$ cat config.mk
export PLATFORM = ihp-sg13g2
export DESIGN_NAME = frame_controller
export DESIGN_NICKNAME = d
export VERILOG_FILES = /design/src/rtl/wasm_frame_pkg.sv /design/src/rtl/frame_record_stack.sv /design/src/rtl/frame_controller.sv
export SDC_FILE = /design/constraint.sdc
export NUM_CORES = 2
export LEC_CHECK = 0
export BUFFER_PORTS_ARGS = -buffer_cell sg13g2_buf_2
export CAP_MARGIN = 20
export CORE_MARGIN = 17
export CORE_UTILIZATION = 47
export DETAILED_ROUTE_END_ITERATION = 10
export PLACE_DENSITY = 0.67
export SLEW_MARGIN = 15
export SYNTH_ARGS = -nofsm -noshare
export SYNTH_HDL_FRONTEND = slang
export SYNTH_HIERARCHICAL = 1
export SYNTH_SLANG_ARGS = --single-unit
$ cat constraint.sdc
create_clock -name clk -period 2.7 [get_ports clk]
set_input_delay 0.135 -clock clk [delete_from_list [all_inputs] [get_ports clk]]
set_output_delay 0.135 -clock clk [all_outputs]
set_load 0.005 [all_outputs]
$ cat src/rtl/wasm_frame_pkg.sv
// Shared types for the call/return frame controller: request opcodes, completion
// codes, controller states and the frame record kept in the private LIFO.
package wasm_frame_pkg;

  localparam int DEF_ST_LOG2_DEPTH    = 8;
  localparam int DEF_ST_WIDTH         = 32;
  localparam int DEF_PC_WIDTH         = 16;
  localparam int DEF_FRAME_LOG2_DEPTH = 4;

  localparam logic [1:0] OP_CALL   = 2'b01;
  localparam logic [1:0] OP_RETURN = 2'b10;

  localparam logic [2:0] ERR_NONE       = 3'd0;
  localparam logic [2:0] ERR_FRAME_OVF  = 3'd1;
  localparam logic [2:0] ERR_FRAME_UNF  = 3'd2;
  localparam logic [2:0] ERR_PARAM_UNF  = 3'd3;
  localparam logic [2:0] ERR_STACK_OVF  = 3'd4;
  localparam logic [2:0] ERR_RESULT_UNF = 3'd5;
  localparam logic [2:0] ERR_OP         = 3'd6;

  typedef enum logic [2:0] {
    S_IDLE, S_CALL, S_RET_CAP, S_RET_UNWIND, S_RET_PUSH, S_DONE, S_ERR
  } state_t;

  typedef struct packed {
    logic [DEF_PC_WIDTH-1:0]    return_pc;
    logic [DEF_ST_LOG2_DEPTH:0] callee_base;
    logic [DEF_ST_LOG2_DEPTH:0] caller_base;
    logic [1:0]                 result_num;
  } frame_rec_t;

  function automatic logic is_valid_op(input logic [1:0] op);
    return (op == OP_CALL) || (op == OP_RETURN);
  endfunction

endpackage

$ cat src/rtl/frame_record_stack.sv
// Register-based LIFO of frame records; push and pop are never requested together.
module frame_record_stack #(
  parameter int W          = 36,
  parameter int LOG2_DEPTH = 4
) (
  input  logic                clk,
  input  logic                rst,
  input  logic                push,
  input  logic                pop,
  input  logic [W-1:0]        push_data,
  output logic [W-1:0]        top_data,
  output logic                full,
  output logic                empty,
  output logic [LOG2_DEPTH:0] count
);

  localparam int DEPTH = 2 ** LOG2_DEPTH;

  logic [W-1:0]          mem_q [DEPTH];
  logic [W-1:0]          mem_d [DEPTH];
  logic [LOG2_DEPTH:0]   count_q, count_d;
  logic [LOG2_DEPTH-1:0] wr_idx, rd_idx;

  assign wr_idx   = count_q[LOG2_DEPTH-1:0];
  assign rd_idx   = wr_idx - LOG2_DEPTH'(1);
  assign full     = count_q[LOG2_DEPTH];
  assign empty    = (count_q == (LOG2_DEPTH+1)'(0));
  assign top_data = mem_q[rd_idx];
  assign count    = count_q;

  always_comb begin
    mem_d   = mem_q;
    count_d = count_q;
    if (push && !full) begin
      mem_d[wr_idx] = push_data;
      count_d       = count_q + (LOG2_DEPTH+1)'(1);
    end else if (pop && !empty) begin
      count_d = count_q - (LOG2_DEPTH+1)'(1);
    end else begin
      count_d = count_q;
    end
  end

  always_ff @(posedge clk) begin
    if (rst) begin
      count_q <= '0;
      for (int i = 0; i < DEPTH; i++) mem_q[i] <= '0;
    end else begin
      count_q <= count_d;
      mem_q   <= mem_d;
    end
  end

endmodule

$ cat src/rtl/frame_controller.sv
// Call/return sequencer driving the shared operand stack during CALL/RETURN.
// Optional FRAME_STATS_EN adds max-depth and call-count statistics outputs.
module frame_controller
  import wasm_frame_pkg::*;
#(
  parameter int ST_LOG2_DEPTH    = DEF_ST_LOG2_DEPTH,
  parameter int ST_WIDTH         = DEF_ST_WIDTH,
  parameter int PC_WIDTH         = DEF_PC_WIDTH,
  parameter int FRAME_LOG2_DEPTH = DEF_FRAME_LOG2_DEPTH
) (
  input  logic                        clk,
  input  logic                        rst,
  input  logic                        req_valid,
  output logic                        req_ready,
  input  logic [1:0]                  req_op,
  input  logic [7:0]                  req_param_num,
  input  logic [7:0]                  req_local_num,
  input  logic [1:0]                  req_result_num,
  input  logic [PC_WIDTH-1:0]         req_return_pc,
  input  logic [ST_LOG2_DEPTH:0]      st_top_pointer,
  input  logic [ST_WIDTH-1:0]         st_pop_window_a,
  input  logic [ST_WIDTH-1:0]         st_pop_window_b,
  input  logic [ST_WIDTH-1:0]         st_pop_window_c,
  output logic                        st_ctrl_active,
  output logic                        st_call,
  output logic                        st_return,
  output logic [7:0]                  st_alloc_size,
  output logic [ST_WIDTH-1:0]         st_function_stack_tag,
  output logic                        st_push_num,
  output logic [ST_WIDTH-1:0]         st_push_data,
  output logic [ST_LOG2_DEPTH:0]      local_base,
  output logic [FRAME_LOG2_DEPTH:0]   frame_depth,
`ifdef FRAME_STATS_EN
  output logic [FRAME_LOG2_DEPTH:0]   stat_max_depth,
  output logic [31:0]                 stat_call_count,
`endif
  output logic                        done_valid,
  output logic                        done_err,
  output logic [2:0]                  done_err_code,
  output logic [PC_WIDTH-1:0]         done_return_pc
);

  state_t                    state_q, state_d;
  frame_rec_t                rec_q, rec_d, lifo_top;
  logic                      is_ret_q, is_ret_d;
  logic [7:0]                alloc_q, alloc_d;
  logic [2:0]                err_code_q, err_code_d, check_code;
  logic [ST_WIDTH-1:0]       buf_a_q, buf_a_d, buf_b_q, buf_b_d, buf_c_q, buf_c_d;
  logic [1:0]                push_cnt_q, push_cnt_d;
  logic [ST_LOG2_DEPTH:0]    local_base_q, local_base_d;
  logic                      lifo_push, lifo_pop, lifo_full, lifo_empty;
  logic [FRAME_LOG2_DEPTH:0] lifo_count;
  logic [ST_LOG2_DEPTH:0]    param_ext, callee_base_s, ret_avail;
  logic [ST_LOG2_DEPTH+1:0]  top_plus_local;

  frame_record_stack #(.W($bits(frame_rec_t)), .LOG2_DEPTH(FRAME_LOG2_DEPTH)) u_lifo (
    .clk(clk), .rst(rst), .push(lifo_push), .pop(lifo_pop), .push_data(rec_q),
    .top_data(lifo_top), .full(lifo_full), .empty(lifo_empty), .count(lifo_count)
  );

  // Stack-top arithmetic is one bit wider than the pointer so overflow is visible.
  assign param_ext      = (ST_LOG2_DEPTH+1)'(req_param_num);
  assign callee_base_s  = st_top_pointer - param_ext;
  assign top_plus_local = (ST_LOG2_DEPTH+2)'(st_top_pointer) + (ST_LOG2_DEPTH+2)'(req_local_num);
  assign ret_avail      = st_top_pointer - local_base_q;

  always_comb begin
    check_code = ERR_NONE;
    if (!is_valid_op(req_op)) begin
      check_code = ERR_OP;
    end else if (req_op == OP_CALL && lifo_full) begin
      check_code = ERR_FRAME_OVF;
    end else if (req_op == OP_CALL && st_top_pointer < param_ext) begin
      check_code = ERR_PARAM_UNF;
    end else if (req_op == OP_CALL && top_plus_local > (ST_LOG2_DEPTH+2)'(2 ** ST_LOG2_DEPTH)) begin
      check_code = ERR_STACK_OVF;
    end else if (req_op == OP_RETURN && lifo_empty) begin
      check_code = ERR_FRAME_UNF;
    end else if (req_op == OP_RETURN && ret_avail < (ST_LOG2_DEPTH+1)'(lifo_top.result_num)) begin
      check_code = ERR_RESULT_UNF;
    end else begin
      check_code = ERR_NONE;
    end
  end

  always_comb begin
    state_d      = state_q;
    rec_d        = rec_q;
    is_ret_d     = is_ret_q;
    alloc_d      = alloc_q;
    err_code_d   = err_code_q;
    buf_a_d      = buf_a_q;
    buf_b_d      = buf_b_q;
    buf_c_d      = buf_c_q;
    push_cnt_d   = push_cnt_q;
    local_base_d = local_base_q;
    lifo_push    = 1'b0;
    lifo_pop     = 1'b0;
    case (state_q)
      S_IDLE: begin
        if (req_valid) begin
          alloc_d    = req_local_num;
          is_ret_d   = (req_op == OP_RETURN);
          err_code_d = check_code;
          if (req_op == OP_RETURN) begin
            rec_d = lifo_top;
          end else begin
            rec_d = '{return_pc: req_return_pc, callee_base: callee_base_s,
                      caller_base: local_base_q, result_num: req_result_num};
          end
          if (check_code != ERR_NONE) state_d = S_ERR;
          else if (req_op == OP_RETURN) state_d = S_RET_CAP;
          else state_d = S_CALL;
        end else begin
          state_d = S_IDLE;
        end
      end
      S_CALL: begin
        lifo_push    = 1'b1;
        local_base_d = rec_q.callee_base;
        state_d      = S_DONE;
      end
      S_RET_CAP: begin
        buf_a_d    = st_pop_window_a;
        buf_b_d    = st_pop_window_b;
        buf_c_d    = st_pop_window_c;
        push_cnt_d = rec_q.result_num;
        state_d    = S_RET_UNWIND;
      end
      S_RET_UNWIND: begin
        lifo_pop     = 1'b1;
        local_base_d = rec_q.caller_base;
        if (push_cnt_q == 2'd0) state_d = S_DONE;
        else state_d = S_RET_PUSH;
      end
      S_RET_PUSH: begin
        push_cnt_d = push_cnt_q - 2'd1;
        if (push_cnt_q == 2'd1) state_d = S_DONE;
        else state_d = S_RET_PUSH;
      end
      S_DONE:  state_d = S_IDLE;
      S_ERR:   state_d = S_IDLE;
      default: state_d = S_IDLE;
    endcase
  end

  always_ff @(posedge clk) begin
    if (rst) begin
      state_q      <= S_IDLE;
      rec_q        <= '0;
      is_ret_q     <= 1'b0;
      alloc_q      <= 8'd0;
      err_code_q   <= ERR_NONE;
      buf_a_q      <= '0;
      buf_b_q      <= '0;
      buf_c_q      <= '0;
      push_cnt_q   <= 2'd0;
      local_base_q <= '0;
    end else begin
      state_q      <= state_d;
      rec_q        <= rec_d;
      is_ret_q     <= is_ret_d;
      alloc_q      <= alloc_d;
      err_code_q   <= err_code_d;
      buf_a_q      <= buf_a_d;
      buf_b_q      <= buf_b_d;
      buf_c_q      <= buf_c_d;
      push_cnt_q   <= push_cnt_d;
      local_base_q <= local_base_d;
    end
  end

  // Outputs decode from registered state only; remaining count selects C, B, A in turn.
  always_comb begin
    req_ready             = (state_q == S_IDLE);
    st_ctrl_active        = 1'b0;
    st_call               = 1'b0;
    st_return             = 1'b0;
    st_alloc_size         = 8'd0;
    st_function_stack_tag = '0;
    st_push_num           = 1'b0;
    st_push_data          = '0;
    done_valid            = 1'b0;
    done_err              = 1'b0;
    done_err_code         = ERR_NONE;
    done_return_pc        = '0;
    case (state_q)
      S_CALL: begin
        st_ctrl_active = 1'b1;
        st_call        = 1'b1;
        st_alloc_size  = alloc_q;
      end
      S_RET_UNWIND: begin
        st_ctrl_active        = 1'b1;
        st_return             = 1'b1;
        st_function_stack_tag = ST_WIDTH'(rec_q.callee_base);
      end
      S_RET_PUSH: begin
        st_ctrl_active = 1'b1;
        st_push_num    = 1'b1;
        case (push_cnt_q)
          2'd3:    st_push_data = buf_c_q;
          2'd2:    st_push_data = buf_b_q;
          2'd1:    st_push_data = buf_a_q;
          default: st_push_data = '0;
        endcase
      end
      S_DONE: begin
        done_valid     = 1'b1;
        done_return_pc = is_ret_q ? rec_q.return_pc : '0;
      end
      S_ERR: begin
        done_valid    = 1'b1;
        done_err      = 1'b1;
        done_err_code = err_code_q;
      end
      default: begin
        st_ctrl_active = 1'b0;
      end
    endcase
  end

  assign local_base  = local_base_q;
  assign frame_depth = lifo_count;

`ifdef FRAME_STATS_EN
  logic [FRAME_LOG2_DEPTH:0] max_depth_q, max_depth_d;
  logic [31:0]               call_count_q, call_count_d;
  logic [FRAME_LOG2_DEPTH:0] next_depth;

  assign next_depth = lifo_count + (FRAME_LOG2_DEPTH+1)'(1);

  always_comb begin
    max_depth_d  = max_depth_q;
    call_count_d = call_count_q;
    if (lifo_push) begin
      if (next_depth > max_depth_q) max_depth_d = next_depth;
      else max_depth_d = max_depth_q;
      if (call_count_q != 32'hFFFF_FFFF) call_count_d = call_count_q + 32'd1;
      else call_count_d = call_count_q;
    end else begin
      max_depth_d = max_depth_q;
    end
  end

  always_ff @(posedge clk) begin
    if (rst) begin
      max_depth_q  <= '0;
      call_count_q <= 32'd0;
    end else begin
      max_depth_q  <= max_depth_d;
      call_count_q <= call_count_d;
    end
  end

  assign stat_max_depth  = max_depth_q;
  assign stat_call_count = call_count_q;
`else
  // Statistics outputs are not built in this configuration.
`endif

endmodule

==> metrics.csv <==
metric,value,unit
status,"finished, violations left",
violations,fanout limit,
final_antenna_net_count,0,
maxUsedRoutingLayer,Metal5,
via_per_inst,6.035,
clk_latency,0.36,ns
synthFlopType,dfrbpq_1,
total_power,30050,uW
io_pins,256,
drt_iter0_drc,2216,
synth.distinct_cells,45,
grt_pass1_vias,33460,
crit_chain,inv_1 > nand2_1 > nor2_1 > buf_1 > nand4_1 > nor2b_1 > buf_4 > buf_2 > nand2_1 > a21oi_1,
cp_slowest_cell,nor2b_1,
finalHoldViolCount,0,
metal3RoutedLength,84140,um
syn_inst,4274,
setup_violations,0,
htreeDepth,4,
max_slew_margin,0.7381,
cap_violations,0,
min_period,2.324,ns
critical_path.top_delay_family,simple AND/OR/NAND/NOR gates,
cts_tree,built,
dr_wl_metal4,7820,um
final_common_cell,nand2_1,
grt_pass1_wl,261600,um
max_freq,430.2,MHz
p_leak,4.490,uW
rsz0062_at_grt,no,
avgRoutedWirePerCell,31.96,um
antenna_found_initial,0,
crit_path_start,state_q[2]$_SDFF_PP0_,
placed_cells,5392,
synth_area,0.07143,mm2
yosysWarnings,4,
cp.required,2.92,ns
syn_avg_cell_area,16.71,um2
num-nets-final,5764,
slowest_delay,0.48,ns
die_area,0.1796,mm2
drive_gt1_frac,0.09089,
synth_seq_area_share,0.5069,
track_usage,0.1260,
portBuffers,232,
path_buf_inv,4,
wl_metal2,87570,um
r2r-start,state_q[2]$_SDFF_PP0_,
grt_max_degree,17,
path_clk_slew,0.03,ns
path_class,flip-flop to flip-flop,
die_w,423.8,um
gp_congestion,0.4654,
wl,179700,um
clock-root-buffer,buf_16,
hold_class,input pin to flip-flop,
hold_start,req_return_pc[15],
initial_core_util,0.4759,
area_delta_synth_final,19.86,%
drc,0,
fin_tns_setup,0,ns
start_kind,flip-flop,
final_max_slew_viol_count,0,
well_tap_count,0,
rows,102,
dp_hpwl,137200,um
vdd_ir_drop_max,19.07,mV
antenna_cells,0,
tightest_slew,0.6567,ns
worst-path-max-fanout,8,
cp.arrival,2.54,ns
ys_ff_latch,739,
fillCellCount,7901,
finClkSkew,0.01246,ns
cts_buffers,110,
drt_pass1_iterations,5,
grt-ovfl-total,0,
power_density,351.0,mW/mm2
crit_top_cell,nand2_1,
clkSinkCount,739,
coreArea,0.1501,mm2
fin_crit_sh,0.8609,
drv_fanout,1,
crit_path_end_kind,flip-flop,
die_height,423.8,um
layout_common_cells,"nand2_1, a21oi_1, dfrbpq_1, tiehi, buf_1",
final_cells,5622,
vias,33930,
clk_path_buf_depth,3,
[layer usage]
layer / up-vias / GRT usage
Metal4: 19 / 0.002335
Metal5: - / 0
Metal2: 15960 / 0.2950
Metal3: 1014 / 0.2140
Metal1: 16940 / -
[what timing repair did]
action,CTS,global route
setup buffers,0,0
hold buffers,116,0
gates resized for setup,0,0
endpoints found under the hold margin,117,0
[sequential cells by signal (all words and copies together) (netlist names), 3 cells and up]
name and count:
u_lifo/mem_q 576, rec_q 36, buf_a_q 32, buf_b_q 32
buf_c_q 32, local_base 9, alloc_q 8, u_lifo/count 5
err_code_q 3, state_q 3
[worst min-delay path, stage by stage]
cell and delay [ns]:
buf_2 0.06, nand2_1 0.05, a21oi_1 0.06, a21oi_1 0.05, nor2_1 0.03
[power breakdown]
| group | internal (uW) | switching (uW) |
|---|---|---|
| Clock | 6130 | 3330 |
| Sequential | 15400 | 287 |
| Combinational | 2120 | 2740 |
[cell usage after synthesis (all sizes together), types with 19 or more instances]
| library cell | number | area, um2 |
|---|---|---|
| nand2 | 1486 | 10890 |
| a21oi | 795 | 7381 |
| dfrbpq | 739 | 36200 |
| buf | 457 | 5079 |
| nor2 | 149 | 1092 |
| mux4 | 131 | 4991 |
| mux2 | 72 | 1310 |
| a22oi | 65 | 705.2 |
| o21ai | 62 | 562.5 |
| nor2b | 54 | 497.1 |
| and2 | 50 | 455.4 |
| nand2b | 35 | 323.0 |
| inv | 30 | 183.3 |
| nand3 | 30 | 272.2 |
| nor3 | 28 | 268.5 |
| a221oi | 19 | 275.8 |
[logic make-up (layout without fill, tap and decap cells)]
family                    after synthesis  after routing  synth area share
DFF                                   739            739            0.5069
other                                   3            762         0.0003048
AOI/OAI and AO/OA                     949            949            0.1264
buffers and inverters                 487           1076           0.07367
xor gates and xnor gates               29             29          0.005894
muxes                                 203            203           0.08823
and+or+nand+nor                      1864           1864            0.1987
[stage by stage]
stage / hold slack (ns) / cell area, um2 / setup slack, ns / util
3_5_place_dp: 0.2886 / 78550 / 0.4080 / 0.5233
3_3_place_gp: 0.2834 / 78550 / 0.4435 / 0.5233
2_1_floorplan: 0.2361 / 76930 / 0.8856 / -
6_report: 0.07493 / 85610 / 0.3756 / 0.5704
4_1_cts: 0.005687 / 85610 / 0.4154 / 0.5704
5_1_grt: 0.0002799 / 85610 / 0.1519 / 0.5704
[path summary, 6_finish.rpt]
check,endpoint,slack (ns),depth (start not counted)
max,u_lifo/mem_q[91]$_SDFFE_PP0P_,0.38,10
min,rec_q[35]$_SDFFE_PP0P_,0.07,5
max reg2reg,u_lifo/mem_q[91]$_SDFFE_PP0P_,0.38,10
min reg2reg,buf_a_q[20]$_SDFFE_PP0P_,0.29,2
[cell type report]
type / count / area, um2 / share of cell area
flip-flops and latches: 739 / 36200 / 0.4229
repair buffers: 932 / 8586 / 0.1003
clock buffers: 114 / 5171 / 0.06040
inverters: 30 / 183.3 / 0.002141
tie cells: 762 / 5530 / 0.06460
multi-input cells: 3045 / 29940 / 0.3497
(Power assumes the default switching activity.)
